This design was run with modified .lib files in place of the original ASAP7 PDK's. Gate delays, capacitances and power were changed (see the excerpt below), so these are not the results of the original ASAP7. The PDK's .lef, .gds and wire RC files are unchanged.

--- config.mk ---
export PLATFORM = asap7
export DESIGN_NAME = ahb_bridge_arbiter_flat
export DESIGN_NICKNAME = d
export VERILOG_FILES = /design/src/rtl/ahb_bridge_arbiter_pkg.sv /design/src/rtl/ahb_bridge_arbiter_if.sv /design/src/rtl/ahb_bridge_arbiter_rr_picker.sv /design/src/rtl/ahb_bridge_arbiter.sv /design/src/flat_wrapper.sv
export SDC_FILE = /design/constraint.sdc
export NUM_CORES = 1
export LEC_CHECK = 0
export ABC_AREA = 1
export BUFFER_PORTS_ARGS = -buffer_cell BUFx3_ASAP7_75t_R
export CORE_MARGIN = 1
export CORE_UTILIZATION = 35
export CORNER = WC
export CTS_BUF_LIST = BUFx8_ASAP7_75t_R
export CTS_CLUSTER_DIAMETER = 40
export DETAILED_ROUTE_END_ITERATION = 8
export HOLD_SLACK_MARGIN = 15.0
export PLACE_DENSITY = 0.52
export REMOVE_ABC_BUFFERS = 1
export SKIP_LAST_GASP = 1
export SLEW_MARGIN = 25
export SYNTH_ARGS = -nofsm -noshare
export SYNTH_HDL_FRONTEND = slang
export SYNTH_SLANG_ARGS = --single-unit
export WC_NLDM_LIB_FILES = /design/modified/asap7sc7p5t_AO_RVT_SS_nldm_211120.lib /design/modified/asap7sc7p5t_INVBUF_RVT_SS_nldm_220122.lib /design/modified/asap7sc7p5t_OA_RVT_SS_nldm_211120.lib /design/modified/asap7sc7p5t_SIMPLE_RVT_SS_nldm_211120.lib /design/modified/asap7sc7p5t_SEQ_RVT_SS_nldm_220123.lib
--- constraint.sdc ---
# times in ps, capacitances in fF
create_clock -name Hclk -period 740 [get_ports Hclk]
set_input_delay 74 -clock Hclk [delete_from_list [all_inputs] [get_ports Hclk]]
set_output_delay 74 -clock Hclk [all_outputs]
set_load 1 [all_outputs]
--- src/rtl/ahb_bridge_arbiter_pkg.sv ---
// Shared AHB transfer encodings and arbiter state type for the bridge arbiter.
package ahb_bridge_arbiter_pkg;

  localparam logic [1:0] HTRANS_IDLE   = 2'b00;
  localparam logic [1:0] HTRANS_BUSY   = 2'b01;
  localparam logic [1:0] HTRANS_NONSEQ = 2'b10;
  localparam logic [1:0] HTRANS_SEQ    = 2'b11;

  typedef enum logic {
    PARK = 1'b0,
    OWN  = 1'b1
  } arb_state_t;

  function automatic logic is_beat(input logic [1:0] trans);
    return (trans == HTRANS_NONSEQ) || (trans == HTRANS_SEQ);
  endfunction

endpackage

--- src/rtl/ahb_bridge_arbiter_if.sv ---
// Request/grant bundle between the AHB requesters and the bridge arbiter.
// Lock signals (Hlock/Hmastlock) exist only when ARB_LOCK_EN is defined.
interface ahb_bridge_arbiter_if #(
  parameter int NUM_MST = 4
);
  import ahb_bridge_arbiter_pkg::*;

  localparam int MW = (NUM_MST > 1) ? $clog2(NUM_MST) : 1;

  // Handshake: a master holds Hbusreq until it sees its Hgrant bit; grant and
  // owner indices only move on an edge where Hreadyin=1, otherwise all hold.
  logic [NUM_MST-1:0] Hbusreq;
  logic [1:0]         Htrans;
  logic               Hreadyin;
  logic [NUM_MST-1:0] Hgrant;
  logic [MW-1:0]      Hmaster;
  logic [MW-1:0]      Hmaster_d;
  arb_state_t         arb_state;
`ifdef ARB_LOCK_EN
  logic [NUM_MST-1:0] Hlock;
  logic               Hmastlock;

  modport master (
    output Hbusreq, Htrans, Hreadyin, Hlock,
    input  Hgrant, Hmaster, Hmaster_d, arb_state, Hmastlock
  );
  modport slave (
    input  Hbusreq, Htrans, Hreadyin, Hlock,
    output Hgrant, Hmaster, Hmaster_d, arb_state, Hmastlock
  );
`else
  modport master (
    output Hbusreq, Htrans, Hreadyin,
    input  Hgrant, Hmaster, Hmaster_d, arb_state
  );
  modport slave (
    input  Hbusreq, Htrans, Hreadyin,
    output Hgrant, Hmaster, Hmaster_d, arb_state
  );
`endif

endinterface

--- src/rtl/ahb_bridge_arbiter_rr_picker.sv ---
// Combinational round-robin pick: first requester strictly after ptr, wrapping.
module ahb_bridge_arbiter_rr_picker #(
  parameter int NUM_MST = 4,
  parameter int MW      = (NUM_MST > 1) ? $clog2(NUM_MST) : 1
) (
  input  logic [NUM_MST-1:0] req_i,
  input  logic [MW-1:0]      ptr_i,
  output logic [NUM_MST-1:0] onehot_o,
  output logic [MW-1:0]      idx_o,
  output logic               any_o
);

  int          cand;
  logic [MW-1:0] cand_idx;

  // The pointer's own slot is searched last, so the current owner only wins
  // again when nobody else is asking.
  always_comb begin
    onehot_o = '0;
    idx_o    = '0;
    any_o    = 1'b0;
    cand     = 0;
    cand_idx = '0;
    for (int k = 1; k <= NUM_MST; k++) begin
      cand = int'(ptr_i) + k;
      if (cand >= NUM_MST) cand = cand - NUM_MST;
      cand_idx = MW'(cand);
      if (!any_o && req_i[cand_idx]) begin
        any_o              = 1'b1;
        idx_o              = cand_idx;
        onehot_o[cand_idx] = 1'b1;
      end
    end
  end

endmodule

--- src/rtl/ahb_bridge_arbiter.sv ---
// Round-robin address-phase arbiter in front of the AHB-to-APB bridge slave port.
// Optional ARB_LOCK_EN adds Hlock/Hmastlock: a locked owner ignores the beat cap.
module ahb_bridge_arbiter #(
  parameter int NUM_MST   = 4,
  parameter int MAX_BEATS = 16
) (
  input logic                 Hclk,
  input logic                 Hresetn,
  ahb_bridge_arbiter_if.slave bus
);
  import ahb_bridge_arbiter_pkg::*;

  localparam int MW = (NUM_MST > 1) ? $clog2(NUM_MST) : 1;
  localparam int CW = (MAX_BEATS > 1) ? $clog2(MAX_BEATS) : 1;
  localparam logic [CW-1:0] BEAT_CAP = CW'(MAX_BEATS - 1);

  arb_state_t    state_q, state_d;
  logic [MW-1:0] owner_q, owner_d;
  logic [MW-1:0] owner_dp_q, owner_dp_d;
  logic [MW-1:0] rr_ptr_q, rr_ptr_d;
  logic [CW-1:0] beat_q, beat_d;
`ifdef ARB_LOCK_EN
  logic          lock_q, lock_d;
`endif

  logic [NUM_MST-1:0] grant;
  logic [NUM_MST-1:0] win_oh;
  logic [MW-1:0]      win_idx;
  logic               win_any;
  logic               beat, others, cap_hit, rearb;

  ahb_bridge_arbiter_rr_picker #(
    .NUM_MST (NUM_MST),
    .MW      (MW)
  ) u_picker (
    .req_i    (bus.Hbusreq),
    .ptr_i    (rr_ptr_q),
    .onehot_o (win_oh),
    .idx_o    (win_idx),
    .any_o    (win_any)
  );

  assign grant = {{(NUM_MST-1){1'b0}}, 1'b1} << owner_q;

  always_comb begin
    state_d    = state_q;
    owner_d    = owner_q;
    owner_dp_d = owner_dp_q;
    rr_ptr_d   = rr_ptr_q;
    beat_d     = beat_q;
`ifdef ARB_LOCK_EN
    lock_d     = lock_q;
`endif
    beat    = is_beat(bus.Htrans);
    others  = |(bus.Hbusreq & ~grant);
    cap_hit = beat && (beat_q == BEAT_CAP) && others;
`ifdef ARB_LOCK_EN
    cap_hit = cap_hit && !bus.Hlock[owner_q];
`endif
    rearb = (state_q == PARK) || !bus.Hbusreq[owner_q] ||
            (bus.Htrans == HTRANS_IDLE) || cap_hit;

    if (bus.Hreadyin) begin
      owner_dp_d = owner_q;
      if (rearb) begin
        beat_d = '0;
        if (win_any) begin
          // win_oh overlapping the grant means the owner re-won: tenure restarts.
          state_d  = OWN;
          owner_d  = win_idx;
          rr_ptr_d = |(win_oh & grant) ? rr_ptr_q : win_idx;
`ifdef ARB_LOCK_EN
          lock_d   = bus.Hlock[win_idx];
`endif
        end else begin
          state_d = PARK;
          owner_d = '0;
`ifdef ARB_LOCK_EN
          lock_d  = 1'b0;
`endif
        end
      end else if (beat && (beat_q != BEAT_CAP)) begin
        beat_d = beat_q + 1'b1;
      end
    end
  end

  always_ff @(posedge Hclk) begin
    if (!Hresetn) begin
      state_q    <= PARK;
      owner_q    <= '0;
      owner_dp_q <= '0;
      rr_ptr_q   <= '0;
      beat_q     <= '0;
`ifdef ARB_LOCK_EN
      lock_q     <= 1'b0;
`endif
    end else begin
      state_q    <= state_d;
      owner_q    <= owner_d;
      owner_dp_q <= owner_dp_d;
      rr_ptr_q   <= rr_ptr_d;
      beat_q     <= beat_d;
`ifdef ARB_LOCK_EN
      lock_q     <= lock_d;
`endif
    end
  end

  assign bus.Hgrant    = grant;
  assign bus.Hmaster   = owner_q;
  assign bus.Hmaster_d = owner_dp_q;
  assign bus.arb_state = state_q;
`ifdef ARB_LOCK_EN
  assign bus.Hmastlock = lock_q;
`endif

endmodule
--- src/flat_wrapper.sv ---
// flat-port wrapper written by rule: the top's interface ports become plain ports
module ahb_bridge_arbiter_flat import ahb_bridge_arbiter_pkg::*;
#(
  parameter int NUM_MST   = 4,
  parameter int MAX_BEATS = 16
)
  (Hclk, Hresetn, bus_Hbusreq, bus_Htrans, bus_Hreadyin, bus_Hgrant, bus_Hmaster, bus_Hmaster_d, bus_arb_state);
  ahb_bridge_arbiter_if #(.NUM_MST(NUM_MST)) bus_i ();
  input logic Hclk;
  input logic Hresetn;
  input wire logic [$bits(bus_i.Hbusreq)-1:0] bus_Hbusreq;
  input wire logic [$bits(bus_i.Htrans)-1:0] bus_Htrans;
  input wire logic [$bits(bus_i.Hreadyin)-1:0] bus_Hreadyin;
  output wire logic [$bits(bus_i.Hgrant)-1:0] bus_Hgrant;
  output wire logic [$bits(bus_i.Hmaster)-1:0] bus_Hmaster;
  output wire logic [$bits(bus_i.Hmaster_d)-1:0] bus_Hmaster_d;
  output wire logic [$bits(bus_i.arb_state)-1:0] bus_arb_state;
  assign bus_i.Hbusreq = bus_Hbusreq;
  assign bus_i.Htrans = bus_Htrans;
  assign bus_i.Hreadyin = bus_Hreadyin;
  assign bus_Hgrant = bus_i.Hgrant;
  assign bus_Hmaster = bus_i.Hmaster;
  assign bus_Hmaster_d = bus_i.Hmaster_d;
  assign bus_arb_state = bus_i.arb_state;
  ahb_bridge_arbiter #(.NUM_MST(NUM_MST), .MAX_BEATS(MAX_BEATS)) u_core (.Hclk(Hclk), .Hresetn(Hresetn), .bus(bus_i));
endmodule
--- asap7_excerpts/config.mk ---
# From asap7/config.mk (excerpt)
# A value set with ?= is a default, which the design's own settings replace.
export DONT_USE_CELLS          = *x1p*_ASAP7* *xp*_ASAP7*
export DONT_USE_CELLS          += SDF* ICG*
export PLACE_DENSITY ?= 0.60
export MIN_ROUTING_LAYER       ?= M2
export MIN_CLK_ROUTING_LAYER   ?= M4
export MAX_ROUTING_LAYER       ?= M7
--- asap7_excerpts/tech.lef ---
# From asap7/lef/asap7_tech_1x_201209.lef (excerpt)
LAYER M1
  TYPE ROUTING ;
  DIRECTION VERTICAL ;
  PITCH 0.036 ;
  WIDTH 0.018 ;
END M1
LAYER M2
  TYPE ROUTING ;
  DIRECTION HORIZONTAL ;
  WIDTH 0.018 ;
  PITCH 0.045 0.036 ;
END M2
LAYER M3
  TYPE ROUTING ;
  DIRECTION VERTICAL ;
  PITCH 0.036 ;
  WIDTH 0.018 ;
END M3
LAYER M4
  TYPE ROUTING ;
  DIRECTION HORIZONTAL ;
  PITCH 0.048 ;
  WIDTH 0.024 ;
END M4
LAYER M5
  TYPE ROUTING ;
  DIRECTION VERTICAL ;
  PITCH 0.048 ;
  WIDTH 0.024 ;
END M5
LAYER M6
  TYPE ROUTING ;
  DIRECTION HORIZONTAL ;
  PITCH 0.064 ;
  WIDTH 0.032 ;
END M6
LAYER M7
  TYPE ROUTING ;
  DIRECTION VERTICAL ;
  PITCH 0.064 ;
  WIDTH 0.032 ;
  TYPE ROUTING ;
  DIRECTION VERTICAL ;
END M7
# From asap7/lef/asap7sc7p5t_28_R_1x_220121a.lef (excerpt)
SITE asap7sc7p5t
  CLASS CORE ;
  SIZE 0.054 BY 0.270 ;
END asap7sc7p5t
--- asap7_excerpts/setRC.tcl ---
# From asap7/setRC.tcl (excerpt)
# Resistance in kohm and capacitance in fF, per um of wire. Final timing uses extracted values instead.
set_layer_rc -layer M2 -resistance 4.62311E-02 -capacitance 1.84542E-01
set_layer_rc -layer M3 -resistance 3.63251E-02 -capacitance 1.53955E-01
set_layer_rc -layer M4 -resistance 2.03083E-02 -capacitance 1.89434E-01
set_layer_rc -layer M5 -resistance 1.93005E-02 -capacitance 1.71593E-01
set_layer_rc -layer M6 -resistance 1.18619E-02 -capacitance 1.76146E-01
set_layer_rc -layer M7 -resistance 1.25311E-02 -capacitance 1.47030E-01
set_wire_rc -signal -resistance 3.23151E-02 -capacitance 1.73323E-01
set_wire_rc -clock -resistance 5.13971E-02 -capacitance 1.44549E-01
--- asap7_excerpts/modified/cells.lib ---
/* modified .lib (not the original values) */
/* An excerpt, not the whole library; the values are the modified ones that the flow read. Cells:
   for some kinds of gate, the type with the most total area after synthesis (run 1). It also covers
   part of the worst setup path after synthesis (run 1). Delay tables are given for some arcs of
   that path, cut to the rows and columns near its slews and loads. Where several tables fit an
   arc's edges, the slowest sets its delay; tables that set no delay on this path are left out.
   Further tables are examples, with their first few index points only. All files have the units and
   conditions of the first. Other cells, attributes and tables are omitted. */
/* /design/modified/asap7sc7p5t_AO_RVT_SS_nldm_211120.lib (modified) */
library (asap7sc7p5t_AO_RVT_SS_nldm_211120) {
  delay_model : table_lookup;
  capacitive_load_unit (1,ff);
  leakage_power_unit : "1pW";
  time_unit : "1ps";
  voltage_unit : "1V";
  input_threshold_pct_fall : 50;
  input_threshold_pct_rise : 50;
  nom_voltage : 0.63;
  output_threshold_pct_fall : 50;
  output_threshold_pct_rise : 50;
  slew_lower_threshold_pct_fall : 10;
  slew_lower_threshold_pct_rise : 10;
  slew_upper_threshold_pct_fall : 90;
  slew_upper_threshold_pct_rise : 90;
  lu_table_template (delay_template_7x7_x1) {
    variable_1 : input_net_transition;
    variable_2 : total_output_net_capacitance;
  }
  cell (AO21x1_ASAP7_75t_R) {
    area : 0.08748;
    leakage_power () {
      value : 1563.66;
    }
    pin (Y) {
      direction : output;
      function : "(A1 * A2) + (B)";
      timing () {
        related_pin : "A1";
        timing_sense : positive_unate;
        timing_type : combinational;
        cell_rise (delay_template_7x7_x1) {
          index_1 ("5, 10, 20");
          index_2 ("0.72, 1.44, 2.88");
          values ( \
            "47.589, 57.7156, 76.3728", \
            "50.0243, 60.1569, 78.8113", \
            "54.7344, 64.8009, 83.4615" \
          );
        }
      }
    }
    pin (A1) {
      direction : input;
      capacitance : 0.432185;
      rise_capacitance : 0.432185;
      fall_capacitance : 0.42593;
    }
    pin (A2) {
      direction : input;
      capacitance : 0.443732;
      rise_capacitance : 0.443532;
      fall_capacitance : 0.443732;
    }
    pin (B) {
      direction : input;
      capacitance : 0.444478;
      rise_capacitance : 0.441286;
      fall_capacitance : 0.444478;
    }
  }
}
/* /design/modified/asap7sc7p5t_INVBUF_RVT_SS_nldm_220122.lib (modified) */
library (asap7sc7p5t_INVBUF_RVT_SS_nldm_211120) {
  lu_table_template (delay_template_7x7_x1) {
    variable_1 : input_net_transition;
    variable_2 : total_output_net_capacitance;
  }
  cell (BUFx12f_ASAP7_75t_R) {
    area : 0.26244;
    leakage_power () {
      value : 15388.9;
    }
    pin (Y) {
      direction : output;
      function : "A";
      timing () {
        related_pin : "A";
        timing_sense : positive_unate;
        timing_type : combinational;
        cell_fall (delay_template_7x7_x1) {
          index_1 ("40, 80, 160");
          index_2 ("5.76, 11.52, 23.04");
          values ( \
            "56.0121, 61.5668, 70.678", \
            "71.5531, 77.406, 86.9594", \
            "92.1721, 98.6313, 108.779" \
          );
        }
      }
    }
    pin (A) {
      direction : input;
      capacitance : 1.84942;
      rise_capacitance : 1.84942;
      fall_capacitance : 1.8486;
    }
  }
  cell (INVx1_ASAP7_75t_R) {
    area : 0.04374;
    leakage_power () {
      value : 509.154;
    }
    pin (Y) {
      direction : output;
      function : "!A";
      timing () {
        related_pin : "A";
        timing_sense : negative_unate;
        timing_type : combinational;
        cell_fall (delay_template_7x7_x1) {
          index_1 ("20, 40, 80");
          index_2 ("0.72, 1.44");
          values ( \
            "22.513, 29.1748", \
            "30.3573, 39.7716", \
            "40.9396, 54.5108" \
          );
        }
      }
    }
    pin (A) {
      direction : input;
      capacitance : 0.428287;
      rise_capacitance : 0.428287;
      fall_capacitance : 0.427803;
    }
  }
}
/* /design/modified/asap7sc7p5t_OA_RVT_SS_nldm_211120.lib (modified) */
library (asap7sc7p5t_OA_RVT_SS_nldm_211120) {
  lu_table_template (delay_template_7x7_x1) {
    variable_1 : input_net_transition;
    variable_2 : total_output_net_capacitance;
  }
  power_lut_template (power_template_7x7_x1) {
    variable_1 : input_transition_time;
    variable_2 : total_output_net_capacitance;
  }
  cell (OAI21x1_ASAP7_75t_R) {
    area : 0.11664;
    leakage_power () {
      value : 1985.58;
    }
    pin (Y) {
      direction : output;
      function : "(!A1 * !A2) + (!B)";
      timing () {
        related_pin : "A2";
        timing_sense : negative_unate;
        timing_type : combinational;
        cell_rise (delay_template_7x7_x1) {
          index_1 ("10, 20, 40");
          index_2 ("0.72, 1.44");
          values ( \
            "24.3962, 31.2834", \
            "28.1804, 35.1016", \
            "34.2938, 42.121" \
          );
        }
      }
      internal_power () {
        related_pin : "B";
        when : "(!A1 * A2)";
        rise_power (power_template_7x7_x1) {
          index_1 ("5, 10, 20");
          index_2 ("0.72, 1.44");
          values ( \
            "0.242091, 0.24512", \
            "0.237788, 0.24081", \
            "0.231985, 0.236056" \
          );
        }
      }
    }
    pin (A1) {
      direction : input;
      capacitance : 0.740333;
      rise_capacitance : 0.740333;
      fall_capacitance : 0.733306;
    }
    pin (A2) {
      direction : input;
      capacitance : 0.629544;
      rise_capacitance : 0.629544;
      fall_capacitance : 0.628199;
    }
    pin (B) {
      direction : input;
      capacitance : 0.840643;
      rise_capacitance : 0.839981;
      fall_capacitance : 0.840643;
    }
  }
}
/* /design/modified/asap7sc7p5t_SIMPLE_RVT_SS_nldm_211120.lib (modified) */
library (asap7sc7p5t_SIMPLE_RVT_SS_nldm_211120) {
  lu_table_template (delay_template_7x7_x1) {
    variable_1 : input_net_transition;
    variable_2 : total_output_net_capacitance;
  }
  power_lut_template (power_template_7x7_x1) {
    variable_1 : input_transition_time;
    variable_2 : total_output_net_capacitance;
  }
  cell (NAND2x1_ASAP7_75t_R) {
    area : 0.08748;
    leakage_power () {
      value : 1050.5;
    }
    pin (Y) {
      direction : output;
      function : "(!A) + (!B)";
      internal_power () {
        related_pin : "B";
        rise_power (power_template_7x7_x1) {
          index_1 ("5, 10");
          index_2 ("0.72, 1.44");
          values ( \
            "0.190446, 0.196403", \
            "0.182624, 0.190083" \
          );
        }
      }
    }
    pin (A) {
      direction : input;
      capacitance : 0.73067;
      rise_capacitance : 0.73067;
      fall_capacitance : 0.705012;
    }
    pin (B) {
      direction : input;
      capacitance : 0.730311;
      rise_capacitance : 0.730238;
      fall_capacitance : 0.730311;
    }
  }
  cell (NAND3x1_ASAP7_75t_R) {
    area : 0.16038;
    pin (Y) {
      direction : output;
      function : "(!A) + (!B) + (!C)";
      timing () {
        related_pin : "A";
        timing_sense : negative_unate;
        timing_type : combinational;
        cell_rise (delay_template_7x7_x1) {
          index_1 ("10, 20, 40");
          index_2 ("0.72, 1.44, 2.88");
          values ( \
            "17.4514, 22.9962, 33.7648", \
            "21.2794, 26.7089, 37.3942", \
            "28.0173, 34.5125, 45.2048" \
          );
        }
      }
    }
    pin (A) {
      direction : input;
      capacitance : 0.952187;
      rise_capacitance : 0.951318;
      fall_capacitance : 0.952187;
    }
    pin (B) {
      direction : input;
      capacitance : 0.925177;
      rise_capacitance : 0.925177;
      fall_capacitance : 0.890535;
    }
    pin (C) {
      direction : input;
      capacitance : 0.884231;
      rise_capacitance : 0.884231;
      fall_capacitance : 0.842804;
    }
  }
  cell (NOR2x2_ASAP7_75t_R) {
    area : 0.1458;
    leakage_power () {
      value : 1839.44;
    }
    pin (Y) {
      direction : output;
      function : "(!A * !B)";
      timing () {
        related_pin : "A";
        timing_sense : negative_unate;
        timing_type : combinational;
        cell_rise (delay_template_7x7_x1) {
          index_1 ("5, 10");
          index_2 ("1.44, 2.88");
          values ( \
            "26.2437, 35.1223", \
            "29.2946, 38.2348" \
          );
        }
      }
    }
    pin (A) {
      direction : input;
      capacitance : 1.64722;
      rise_capacitance : 1.60027;
      fall_capacitance : 1.64722;
    }
    pin (B) {
      direction : input;
      capacitance : 1.75377;
      rise_capacitance : 1.75377;
      fall_capacitance : 1.75148;
    }
  }
  cell (OR3x1_ASAP7_75t_R) {
    area : 0.08748;
    leakage_power () {
      value : 1093.58;
    }
    pin (Y) {
      direction : output;
      function : "(A) + (B) + (C)";
      timing () {
        related_pin : "A";
        timing_sense : positive_unate;
        timing_type : combinational;
        cell_rise (delay_template_7x7_x1) {
          index_1 ("5, 10");
          index_2 ("0.72, 1.44");
          values ( \
            "24.256, 30.4009", \
            "26.455, 32.6301" \
          );
        }
      }
    }
    pin (A) {
      direction : input;
      capacitance : 0.554671;
      rise_capacitance : 0.554671;
      fall_capacitance : 0.553923;
    }
    pin (B) {
      direction : input;
      capacitance : 0.516012;
      rise_capacitance : 0.509352;
      fall_capacitance : 0.516012;
    }
    pin (C) {
      direction : input;
      capacitance : 0.516538;
      rise_capacitance : 0.507515;
      fall_capacitance : 0.516538;
    }
  }
  cell (XNOR2x1_ASAP7_75t_R) {
    area : 0.17496;
    leakage_power () {
      value : 3124.21;
    }
    pin (Y) {
      direction : output;
      function : "(A * B) + (!A * !B)";
      timing () {
        related_pin : "A";
        timing_sense : positive_unate;
        timing_type : combinational;
        when : "B";
        cell_fall (delay_template_7x7_x1) {
          index_1 ("20, 40");
          index_2 ("1.44, 2.88");
          values ( \
            "37.5793, 44.6951", \
            "44.3776, 51.5197" \
          );
        }
      }
    }
    pin (A) {
      direction : input;
      capacitance : 1.36524;
      rise_capacitance : 1.35353;
      fall_capacitance : 1.36524;
    }
    pin (B) {
      direction : input;
      capacitance : 1.37388;
      rise_capacitance : 1.36824;
      fall_capacitance : 1.37388;
    }
  }
}
/* /design/modified/asap7sc7p5t_SEQ_RVT_SS_nldm_220123.lib (modified) */
library (asap7sc7p5t_SEQ_RVT_SS_nldm_220123) {
  lu_table_template (delay_template_7x7) {
    variable_1 : input_net_transition;
    variable_2 : total_output_net_capacitance;
  }
  power_lut_template (passive_power_template_7x1) {
    variable_1 : input_transition_time;
  }
  cell (DFFHQNx1_ASAP7_75t_R) {
    area : 0.2916;
    leakage_power () {
      value : 2455.63;
    }
    pin (QN) {
      direction : output;
      function : "IQN";
      timing () {
        related_pin : "CLK";
        timing_sense : non_unate;
        timing_type : rising_edge;
        cell_fall (delay_template_7x7) {
          index_1 ("5, 10, 20");
          index_2 ("1.44, 2.88, 5.76, 11.52");
          values ( \
            "108.152, 126.461, 153.117, 196.795", \
            "110.684, 129.012, 155.674, 199.346", \
            "115.75, 134.065, 160.738, 204.333" \
          );
        }
      }
    }
    pin (CLK) {
      direction : input;
      capacitance : 0.437705;
      rise_capacitance : 0.437636;
      fall_capacitance : 0.437705;
      internal_power () {
        when : "(!D * !QN)";
        fall_power (passive_power_template_7x1) {
          index_1 ("5, 10, 20");
          values ( \
            "0.379094, 0.377327, 0.373886" \
          );
        }
      }
    }
    pin (D) {
      direction : input;
      capacitance : 0.514231;
      rise_capacitance : 0.514231;
      fall_capacitance : 0.508284;
    }
    ff (IQN,IQNN) {
      clocked_on : "CLK";
      next_state : "!D";
    }
  }
}
The following results are with the modified .lib, not the original.
# Use of the excerpt's cells after synthesis (run 1)
# synth_cell_usage
cell	n	total_area_um2
NAND2x1	44	3.849
DFFHQNx1	11	3.208
NAND3x1	17	2.726
OAI21x1	22	2.566
INVx1	48	2.100
AO21x1	9	0.787
OR3x1	5	0.437
NOR2x2	2	0.292
BUFx12f	1	0.262
XNOR2x1	1	0.175
other types (13)	40	4.359
all cells	200	20.762

# Slew, load and delay along the worst setup path after synthesis (run 1)
# No wires, ideal clock.
# synth_path_start
kind	flip-flop to flip-flop
launch_clk_at_ps	0.0
# synth_path_arcs
cell	pins	edges	input_slew_ps	fanout	load_fF	cell_delay_ps	t_out_ps
DFFHQNx1	CLK to QN	rise to fall	0.0	3	3.89	133.3	133.3
BUFx12f	A to Y	fall to fall	90.1	10	9.35	77.8	211.1
XNOR2x1	A to Y	fall to fall	30.3	3	2.36	45.6	256.8
NAND2x1	A to Y	fall to rise	37.2	1	1.51	35.2	292.0
NAND2x2	B to Y	rise to fall	40.4	5	5.03	31.7	323.7
INVx4	A to Y	fall to rise	37.3	3	3.63	34.3	358.0
NAND2x1	B to Y	rise to fall	39.8	3	1.99	28.2	386.1
OAI21x1	A2 to Y	fall to rise	32.3	1	0.43	28.9	415.0
INVx1	A to Y	rise to fall	37.9	1	0.73	29.7	444.7
NAND2x1	B to Y	fall to rise	29.7	1	0.74	22.4	467.1
OAI21x1	A1 to Y	rise to fall	27.2	1	0.89	24.7	491.8
NAND3x1	B to Y	fall to rise	34.2	3	2.08	40.8	532.7
INVx2	A to Y	rise to fall	55.9	2	1.90	36.6	569.2
NAND3x1	A to Y	fall to rise	38.0	1	0.95	29.4	598.6
NAND3x1	A to Y	rise to fall	39.3	1	1.21	23.1	621.7
INVx3	A to Y	fall to rise	27.8	1	0.51	19.2	640.9
# synth_path_end
t_arrival_ps	640.9
required_ps	698.0
path_slack_ps	57.0

The following results are with the modified .lib, not the original.
==> metrics.yaml, run 1 <==
detailed_routing:
  routed_via_density: 5.165
  drt-initial-drc-count: 29
  final_antenna_net_count: 0
  routed_wirelength_um: 361
  route.detailed.drc: 0
  drt-pass1-iter-count: 4
  num_vias: 1472
  drt-wirelength-per-cell_um: 1.267
outcome:
  status: "finished clean"
global_routing:
  grt_use_total_pct: 4.914
  grt_pass1_vias: 1374
  top_usage_layer: "M2"
  grt_pass1_wl_um: 609
  grt_overflow: 0
  use_m3_pct: 9.239
  use_m4_pct: 1.476
  grt_use_m2_pct: 11.60
  grt_max_degree: 12
flow_run:
  drv_cap: 0
die:
  core_sq_um: 57.97
  dieArea_sq_um: 94.11
  fp.dieH_um: 9.701
  ios: 18
  chipWidth_um: 9.701
  start_util_pct: 35.82
  floorplan.rows: 28
critical_path:
  crit_chain: "BUFx6f, NAND2x2, OAI21x1, NAND2x2, NAND2x2, NOR2x2, NAND2x2, INVx4, NAND2x1, NAND2x1, OAI21x1, NAND2x2, INVx3, NAND3x1, NAND3x1, INVx3"
  reg2reg_slack_ps: 28
  cp-start-kind: "flip-flop"
  crit_path_frequent_cell: "NAND2x2"
  arrival_ps: 785
  cp_num_buf_inv: 4
  slowest_stage: "DFFHQNx1"
  reg2reg_depth: 16
  required_ps: 813
  path_max_fanout: 6
  crit_path_max_incr_delay_ps: 139
  cp-end-kind: "flip-flop"
  path_class: "flip-flop to flip-flop"
  r2r-end: "u_core.rr_ptr_q[1]$_SDFFE_PN0P_"
  r2r_start: "u_core.rr_ptr_q[0]$_SDFFE_PN0P_"
  cp_top_family: "simple AND/OR/NAND/NOR gates"
yosys:
  synth_seq_cells: 11
  yosysWarnings: 1
  syn_inst: 200
  synthTopCellsByArea: "NAND2x1, DFFHQNx1, NAND3x1, OAI21x1, INVx1"
  syn_area_sq_um: 20.76
  yosys.area.top_type: "NAND2x1"
  yosysSeqAreaShare_pct: 15.45
  yosysUniqueCellTypes: 23
  synth_top_area_share_pct: 18.54
  syn_area_per_cell_sq_um: 0.1038
timing:
  slew_headroom_pct: 51.75
  period_share_pct: 96.25
  period_needed_ps: 712.2
  hold_slack_ps: 33.94
  worst_slew_pin_slew_ps: 154.4
  drv_slew: 0
  setup_violations: 0
  finalWorstSetupSlack_ps: 27.75
  max_freq_mhz: 1404
  rsz0062_at_grt: "yes"
  timing.final.hold_violations: 0
  fin_skew_ps: 1.986
cts:
  clock-sinks: 11
  insertion_delay_ps: 97
  cts-root-buf: "BUFx8"
  htree_levels: 1
  clock_path_buffers: 2
  cts_buffers: 3
  cts_tree: "built"
  clk_pin_slew_ps: 27
place:
  dpl_cell_area_sq_um: 23.55
  globalplace.congestion: 0.5291
  port-buffer-count: 17
  dp_hpwl_um: 312
  post-place-ws_ps: 4.641
final_layout:
  postLayoutCellArea_sq_um: 25.18
  diodes: 0
  syn_to_final_growth_pct: 21.28
  fin_util_pct: 43.44
  nets: 239
  layout_commonest_cell: "INVx1"
  drive_gt1_share_pct: 30.13
  final_cell_mix: "INVx1, NAND2x1, BUFx3, OAI21x1, NAND3x1"
pwr:
  p_total_mw: 0.1521
  ir_drop_mv: 1.161
  p_per_area_mw_per_mm2: 6041
  leakage_nw: 273.9
hold_path:
  hold_class: "input pin to flip-flop"
  hp-start: "Hresetn"
  worstHoldPathCells: 3
  hold_end: "u_core.rr_ptr_q[1]$_SDFFE_PN0P_"
## where the power goes
group | switching [mW] | leakage, nW | internal [mW]
sequential | 0.00418 | 23.2 | 0.0156
combinational | 0.0659 | 237 | 0.0524
clock | 0.00486 | 13.7 | 0.00885
## timing repair
item,4_1_cts,5_1_grt
endpoints found under the setup margin,0,2
hold buffers,0,0
setup buffers,0,9
gates resized for setup,0,8
## state kept, by name, indices dropped and copies added (netlist names)
| register | flops |
|---|---|
| u_core.beat_q | 4 |
| u_core.rr_ptr_q | 2 |
| u_core.bus.Hmaster_d | 2 |
| u_core.bus.arb_state | 1 |
| u_core.bus.Hmaster | 2 |
## synthesized netlist by cell type, drive strengths merged
master  count
AO22        2
NAND3      18
INV        65
NAND2      55
NOR2        3
XNOR2       1
OR2         1
AO21        9
OAI22       2
DFFHQN     11
BUF         5
XOR2        1
OR3         5
OAI21      22
## area by class of cell
class	count	area, sq um
Inverter	65	3.353
Sequential cell	11	3.208
Multi-Input combinational cell	119	13.68
Tap cell	56	1.633
Clock inverter	1	0.04374
Timing Repair Buffer	30	2.741
Fill cell	329	32.79
Clock buffer	3	0.5249
## metal layers
metal,wire [um],part of all wire (%),up-vias
M1,-,-,646
M2,161,45,781
M3,172,48,33
M4,15,4.2,12
M5,11,3.0,0
M6,0,0,0
M7,0,0,-
## stage by stage
stage,setup TNS [ps],instances
2_1_floorplan,-127.0,195
3_3_place_gp,0,271
3_5_place_dp,0,271
4_1_cts,0,275
5_1_grt,-2.147,285
6_report,0,285
## worst reg2reg max path, stage by stage (launching register included)
cell,delay [ps]
DFFHQNx1,139
BUFx6f,80
NAND2x2,24
OAI21x1,40
NAND2x2,43
NAND2x2,33
NOR2x2,58
NAND2x2,29
INVx4,30
NAND2x1,19
NAND2x1,27
OAI21x1,31
NAND2x2,34
INVx3,29
NAND3x1,27
NAND3x1,25
INVx3,20
## worst max path at each step
| stage | slack [ps] | startpoint | to | depth (start not counted) |
|---|---|---|---|---|
| CTS | 9 | u_core.rr_ptr_q[0]$_SDFFE_PN0P_ | u_core.rr_ptr_q[1]$_SDFFE_PN0P_ | 15 |
| finish | 28 | u_core.rr_ptr_q[0]$_SDFFE_PN0P_ | u_core.rr_ptr_q[1]$_SDFFE_PN0P_ | 16 |
| detailed placement | 5 | u_core.rr_ptr_q[1]$_SDFFE_PN0P_ | u_core.rr_ptr_q[1]$_SDFFE_PN0P_ | 14 |
| floorplan | -64 | u_core.rr_ptr_q[0]$_SDFFE_PN0P_ | u_core.rr_ptr_q[1]$_SDFFE_PN0P_ | 16 |
| global route | -2 | u_core.rr_ptr_q[0]$_SDFFE_PN0P_ | u_core.rr_ptr_q[1]$_SDFFE_PN0P_ | 15 |
| global placement | 5 | u_core.rr_ptr_q[0]$_SDFFE_PN0P_ | u_core.rr_ptr_q[1]$_SDFFE_PN0P_ | 15 |
## logic make-up after synthesis
kind of cell | after synthesis | synth area share, %
buffers and inverters | 70 | 18.96
flip-flops | 11 | 15.45
AO/OA/AOI/OAI | 35 | 18.82
AND/OR/NAND/NOR | 82 | 45.15
XOR/XNOR | 2 | 1.615
Power figures use the tool's default switching activity.
==> run 2: changes to the inputs <==
Settings changed: CORE_ASPECT_RATIO set to 0.6.
The following results are with the modified .lib, not the original.
==> run 2 against run 1 <==
Worst setup slack got worse by 16 ps. Via count shrank 1.0%. Clock skew grew 0.82 ps. Global-route usage grew 0.23 points. Clock power is essentially flat. Register-to-register slack got worse by 16 ps. Critical endpoint unchanged.
==> metrics.yaml, run 2 (synthesized netlist as in run 1, its figures left out) <==
cts:
  clk_pin_slew_ps: 27  # about the same
  htree_levels: 1  # unchanged
  cts-root-buf: "BUFx8"  # unchanged
  insertion_delay_ps: 98  # was 97 ps
  clock_path_buffers: 2  # unchanged
  clock-sinks: 11  # unchanged
  cts_tree: "built"  # unchanged
  cts_buffers: 3  # unchanged
critical_path:
  required_ps: 812  # was 813 ps
  path_max_fanout: 5  # was 6
  crit_path_frequent_cell: "NAND3x1"  # was NAND2x2
  arrival_ps: 801  # was 785 ps
  crit_chain: "BUFx6f, XNOR2x1, NAND2x1, NAND2x2, INVx5, NAND2x2, OAI21x1, INVx2, NAND2x1, OAI21x1, NAND3x1, INVx2, NAND3x1, NAND3x1, INVx3"  # was BUFx6f, NAND2x2, OAI21x1, NAND2x2, NAND2x2, NOR2x2, NAND2x2, INVx4, NAND2x1, NAND2x1, OAI21x1, NAND2x2, INVx3, NAND3x1, NAND3x1, INVx3
  crit_path_max_incr_delay_ps: 147  # was 139 ps
  slowest_stage: "DFFHQNx1"  # unchanged
  cp_top_family: "simple AND/OR/NAND/NOR gates"  # unchanged
  cp_num_buf_inv: 5  # was 4
  cp-end-kind: "flip-flop"  # unchanged
  path_class: "flip-flop to flip-flop"  # unchanged
  cp-start-kind: "flip-flop"  # unchanged
global_routing:
  grt_pass1_wl_um: 602  # was 609 um
  grt_max_degree: 8  # was 12
  grt_overflow: 0  # unchanged
  grt_pass1_vias: 1312  # was 1374
  grt_use_total_pct: 5.149  # was 4.914%
detailed_routing:
  routed_via_density: 5.396  # was 5.165
  final_antenna_net_count: 0  # unchanged
  route.detailed.drc: 0  # unchanged
  routed_wirelength_um: 381  # was 361 um
  drt-wirelength-per-cell_um: 1.411  # was 1.267 um
  num_vias: 1457  # was 1472
  drt-pass1-iter-count: 2  # was 4
  drt-initial-drc-count: 8  # was 29
timing:
  slew_headroom_pct: 52.56  # was 51.75%
  rsz0062_at_grt: "yes"  # unchanged
  worst_slew_pin_slew_ps: 151.8  # was 154.4 ps
  hold_slack_ps: 29.83  # was 33.94 ps
  timing.final.hold_violations: 0  # unchanged
  setup_violations: 0  # unchanged
  max_freq_mhz: 1373  # was 1404 MHz
  finalWorstSetupSlack_ps: 11.70  # was 27.75 ps
  drv_slew: 0  # unchanged
  period_needed_ps: 728.3  # was 712.2 ps
  fin_skew_ps: 2.805  # was 1.986 ps
  period_share_pct: 98.42  # was 96.25%
die:
  floorplan.rows: 21  # was 28
  fp.dieH_um: 7.966  # was 9.701 um
  ios: 18  # unchanged
  dieArea_sq_um: 95.14  # was 94.11 sq um
  start_util_pct: 37.05  # was 35.82%
  core_sq_um: 56.03  # was 57.97 sq um
  chipWidth_um: 11.94  # was 9.701 um
place:
  dp_hpwl_um: 337.5  # was 312 um
  dpl_cell_area_sq_um: 23.40  # was 23.55 sq um
  globalplace.congestion: 0.5868  # was 0.5291
  port-buffer-count: 17  # unchanged
  post-place-ws_ps: -20.78  # was 4.641 ps
flow_run:
  drv_cap: 0  # unchanged
final_layout:
  fin_util_pct: 44.08  # was 43.44%
  largest-register: "u_core.beat_q"  # unchanged
  postLayoutCellArea_sq_um: 24.70  # was 25.18 sq um
  diodes: 0  # unchanged
  n_fill_cell: 324  # was 329
  final_cell_mix: "INVx1, NAND2x1, BUFx3, OAI21x1, NAND3x1"  # unchanged
  layout_commonest_cell: "INVx1"  # unchanged
  largest_reg_flops: 4  # unchanged
  drive_gt1_share_pct: 30.70  # was 30.13%
  nets: 238  # was 239
  syn_to_final_growth_pct: 18.96  # was 21.28%
pwr:
  ir_drop_mv: 1.719  # was 1.161 mV
  p_int_mw: 0.07672  # was 0.07687 mW
  p_sw_share_pct: 49.94  # was 49.28%
  p_per_area_mw_per_mm2: 6227  # was 6041 mW/mm^2
  p_total_mw: 0.1538  # was 0.1521 mW
  leakage_nw: 273.4  # was 273.9 nW
  power_frac_comb_pct: 78.1  # was 78.0%
  clkPwrFrac_pct: 9.0  # about the same
  p_sw_mw: 0.07681  # was 0.07496 mW
  sequentialPowerShare_pct: 13.0  # about the same
outcome:
  status: "finished clean"  # unchanged
hold_path:
  hold_class: "input pin to flip-flop"  # unchanged
## run 2: layout make-up
cell class	count	area (sq um)	area share [%]
clock buffer	3	0.5249	2.125
multi-input combinational	119	13.68	55.37
inverter	65	3.368	13.64
clock inverter	1	0.04374	0.1771
sequential	11	3.208	12.99
timing repair buffer	29	2.654	10.74
tap	42	1.225	4.959
## run 2: final timing paths
path	depth (start not counted)	startpoint	endpoint	slack, ps
worst max-delay path	15	u_core.rr_ptr_q[0]$_SDFFE_PN0P_	u_core.rr_ptr_q[1]$_SDFFE_PN0P_	12
worst min register to register	3	u_core.beat_q[3]$_SDFFE_PN0P_	u_core.beat_q[3]$_SDFFE_PN0P_	145
worst min-delay path	3	Hresetn	u_core.rr_ptr_q[0]$_SDFFE_PN0P_	30
worst max register to register	15	u_core.rr_ptr_q[0]$_SDFFE_PN0P_	u_core.rr_ptr_q[1]$_SDFFE_PN0P_	12
## run 2: routing by layer
layer	up-vias	GRT usage, %	wire [um]
M5	0	1.082	10
M2	752	14.23	195
M3	47	8.014	147
M4	13	1.895	28
M6	0	0	0
M1	645	-	-
M7	-	0	0
## run 2: repair_timing
| action | in CTS | in global routing |
|---|---|---|
| resized for setup | 1 | 7 |
| endpoints found under the setup margin | 2 | 3 |
| setup buffers | 1 | 5 |
| hold buffers | 0 | 0 |
| pin swaps | 3 | 7 |
## run 2: per-stage QoR
step / TNS [ps] / instances
6_report: 0 / 270
5_1_grt: -33.41 / 270
2_1_floorplan: -127.0 / 195
4_1_cts: 0 / 265
3_5_place_dp: -39.21 / 260
3_3_place_gp: -64.45 / 260
## run 2: power by group through the flow
| stage | clock (mW) | sequential, mW | combinational [mW] |
|---|---|---|---|
| 5_1_grt | 0.0146 | 0.0204 | 0.126 |
| 3_3_place_gp | 0 | 0.0203 | 0.112 |
| 3_5_place_dp | 0 | 0.0203 | 0.111 |
| 4_1_cts | 0.0140 | 0.0200 | 0.112 |
| 2_1_floorplan | 0 | 0.0223 | 0.0898 |
| 6_report | 0.0138 | 0.0200 | 0.120 |
## run 2: worst register-to-register path, delay by kind of cell, from the launching register on
family	cells	stage delay (ps)
buffers and inverters	5	205
AO/OA/AOI/OAI	2	61
XOR/XNOR	1	49
flip-flops	1	147
AND/OR/NAND/NOR	7	242
==> run 3: changes to the inputs <==
Settings changed: SYNTH_HIERARCHICAL set to 1, SYNTH_MINIMUM_KEEP_SIZE set to 0.
The following results are with the modified .lib, not the original.
==> run 3 against run 2 <==
The run now ends with negative setup slack unresolved. Combinational power grew 47%. Synthesized area is 12% higher. Maximum frequency down 4.8%. Cell count grew 9.3%. Via count is 11% higher. Largest power group unchanged. Synthesized cell count shrank 0.50%. Total power up 37%. Hold slack gained 17 ps. Core utilization rose by 0.47 points. Critical path depth grew 3. Worst setup slack got worse by 37 ps. Non-clock buffer count is 23 higher.
==> metrics.yaml, run 3 <==
detailed_routing:
  routed_via_density: 5.488  # was 5.396
  routed_wirelength_um: 436  # was 381 um
  drt-initial-drc-count: 24  # was 8
  final_antenna_net_count: 0  # unchanged
  num_vias: 1619  # was 1457
  wl_m2_um: 236  # was 195 um
  drt-pass1-iter-count: 4  # was 2
  m3_length_um: 149  # was 147 um
  m4_length_um: 44  # was 28 um
  drt-wirelength-per-cell_um: 1.478  # was 1.411 um
  route.detailed.drc: 0  # unchanged
yosys:
  synth_top_area_share_pct: 20.74  # was 18.54%
  yosysWarnings: 34  # was 1
  yosysMostFrequentCell: "NAND2x1"  # was INVx1
  yosys.area.top_type: "NAND3x1"  # was NAND2x1
  yosysUniqueCellTypes: 25  # was 23
  synth_seq_cells: 11  # unchanged
  syn_area_sq_um: 23.20  # was 20.76 sq um
  synthTopCellsByArea: "NAND3x1, NAND2x1, DFFHQNx1, NAND2x2, OAI21x1"  # was NAND2x1, DFFHQNx1, NAND3x1, OAI21x1, INVx1
  syn_inst: 199  # was 200
  syn_area_per_cell_sq_um: 0.1166  # was 0.1038 sq um
  synth_ff_type: "DFFHQNx1"  # unchanged
  async_flop_share_pct: 0  # unchanged
  yosysSeqAreaShare_pct: 13.83  # was 15.45%
  yosys-top-cells-count: "NAND2x1, NAND3x1, INVx1"  # was INVx1, NAND2x1, OAI21x1
final_layout:
  final_cell_mix: "BUFx3, NAND2x1, NAND3x1, INVx1, NAND2x2"  # was INVx1, NAND2x1, BUFx3, OAI21x1, NAND3x1
  largest-register: "u_core/beat_q"  # was u_core.beat_q
  syn_to_final_growth_pct: 24.95  # was 18.96%
  diodes: 0  # unchanged
  final_cells: 295  # was 270
  nets: 259  # was 238
  drive_gt1_share_pct: 45.38  # was 30.70%
  layout_commonest_cell: "BUFx3"  # was INVx1
  fin_util_pct: 44.55  # was 44.08%
  largest_reg_flops: 4  # unchanged
cts:
  clock-sinks: 11  # unchanged
  cts_tree: "built"  # unchanged
  cts-root-buf: "BUFx8"  # unchanged
  cts_buffers: 3  # unchanged
  clk_pin_slew_ps: 27  # about the same
  htree_levels: 1  # unchanged
  insertion_delay_ps: 97  # was 98 ps
  clock_path_buffers: 2  # unchanged
global_routing:
  grt_pass1_wl_um: 717  # was 602 um
  grt_max_degree: 9  # was 8
  grt_use_total_pct: 5.532  # was 5.149%
  grt_overflow: 0  # unchanged
  grt_pass1_vias: 1456  # was 1312
timing:
  period_needed_ps: 765.2  # was 728.3 ps
  fin_skew_ps: 2.178  # was 2.805 ps
  max_freq_mhz: 1307  # was 1373 MHz
  worst_slew_pin_slew_ps: 122.8  # was 151.8 ps
  finalWorstSetupSlack_ps: -25.16  # was 11.70 ps
  slew_headroom_pct: 61.61  # was 52.56%
  rsz0062_at_grt: "yes"  # unchanged
  setup_violations: 2  # was 0
  timing.final.hold_violations: 0  # unchanged
  hold_slack_ps: 46.38  # was 29.83 ps
  drv_slew: 0  # unchanged
  period_share_pct: 103.4  # was 98.42%
critical_path:
  path_max_fanout: 8  # was 5
  cp-end-kind: "flip-flop"  # unchanged
  path_class: "flip-flop to flip-flop"  # unchanged
  reg2reg_depth: 18  # was 15
  arrival_ps: 832  # was 801 ps
  cp-start-kind: "flip-flop"  # unchanged
  required_ps: 807  # was 812 ps
outcome:
  violations: "negative setup slack"
  status: "finished with violations"  # was finished clean
pwr:
  p_per_area_mw_per_mm2: 7268  # was 6227 mW/mm^2
  leakage_nw: 357.0  # was 273.4 nW
  ir_drop_mv: 2.432  # was 1.719 mV
die:
  chipWidth_um: 12.51  # was 11.94 um
  start_util_pct: 35.66  # was 37.05%
  floorplan.rows: 23  # was 21
  ios: 18  # unchanged
  dieArea_sq_um: 103.9  # was 95.14 sq um
  core_sq_um: 65.06  # was 56.03 sq um
  fp.dieH_um: 8.306  # was 7.966 um
place:
  placedCellCount: 288  # was 260
  port-buffer-count: 17  # unchanged
  post-place-ws_ps: -50.16  # was -20.78 ps
  dp_hpwl_um: 383.4  # was 337.5 um
  globalplace.congestion: 0.5608  # was 0.5868
hold_path:
  worstHoldPathCells: 3  # unchanged
  hold_class: "input pin to flip-flop"  # unchanged
flow_run:
  drv_cap: 0  # unchanged
run 3: per-layer routing:
layer	share of wire, %	global-route usage, %	vias up
M1	-	-	696
M2	54	16.52	840
M3	34	7.843	74
M4	10	2.281	9
M5	1.1	0.5788	0
M6	0	0	0
M7	0	0	-
run 3: critical path: stages (launching register included):
cell      delay (ps)
DFFHQNx1         129
INVx4             67
BUFx6f            65
NAND2x2           19
NAND2x2           28
NAND2x2           18
NAND2x2           31
INVx5             37
NAND3x2           36
INVx5             36
NAND3x1           34
NAND3x1           21
NAND2x1           28
NAND3x1           22
NOR2x1            36
NAND3x1           36
NAND2x1           33
INVx3             25
NOR2x2            31
run 3: area by class of cell:
type / instances / area (sq um)
fillers: 340 / 36.07
flip-flops and latches: 11 / 3.208
well taps: 46 / 1.341
clock buffers: 3 / 0.5249
repair buffers: 52 / 4.753
clock inverters: 1 / 0.04374
multi-input cells: 132 / 16.08
inverters: 50 / 3.033
run 3: logic make-up (layout without fill, tap and decap cells):
family / count (synthesis) / in the layout / share of synthesized area (%)
AND/OR/NAND/NOR: 107 / 107 / 55.75
buffers and inverters: 56 / 106 / 17.35
AO/OA/AOI/OAI: 21 / 21 / 10.31
flip-flops: 11 / 11 / 13.83
XOR/XNOR: 4 / 4 / 2.766
run 3: through the flow:
step | area, sq um | TNS (ps) | power [mW]
after floorplan | 22.09 | -442.2 | 0.1462
after global placement | 27.44 | -94.60 | 0.1916
after detailed placement | 27.82 | -100.1 | 0.1911
after CTS | 28.87 | -47.72 | 0.2105
after global routing | 28.99 | -126.2 | 0.2207
final | 28.99 | -49.86 | 0.2107
run 3: what timing repair did:
item | in CTS | in global routing
setup buffers | 2 | 1
setup endpoints to repair | 2 | 4
pin swaps | 1 | 0
hold buffers | 0 | 0
cloned | 0 | 0
resized for setup | 10 | 2
run 3: worst paths after layout:
| check | startpoint | endpoint | slack (ps) |
|---|---|---|---|
| setup reg to reg | u_core/rr_ptr_q[0]$_SDFFE_PN0P_ | u_core/rr_ptr_q[1]$_SDFFE_PN0P_ | -25 |
| hold / removal | Hresetn | u_core/beat_q[1]$_SDFFE_PN0P_ | 46 |
| hold reg to reg | u_core/bus.arb_state$_SDFFE_PN0P_ | u_core/bus.arb_state$_SDFFE_PN0P_ | 121 |
| setup / recovery | u_core/rr_ptr_q[0]$_SDFFE_PN0P_ | u_core/rr_ptr_q[1]$_SDFFE_PN0P_ | -25 |
run 3: where the power goes:
| group | switching [mW] | leakage (nW) | internal (mW) |
|---|---|---|---|
| clock network | 0.00474 | 13.7 | 0.00885 |
| logic | 0.0952 | 320 | 0.0817 |
| registers | 0.00291 | 23.3 | 0.0169 |
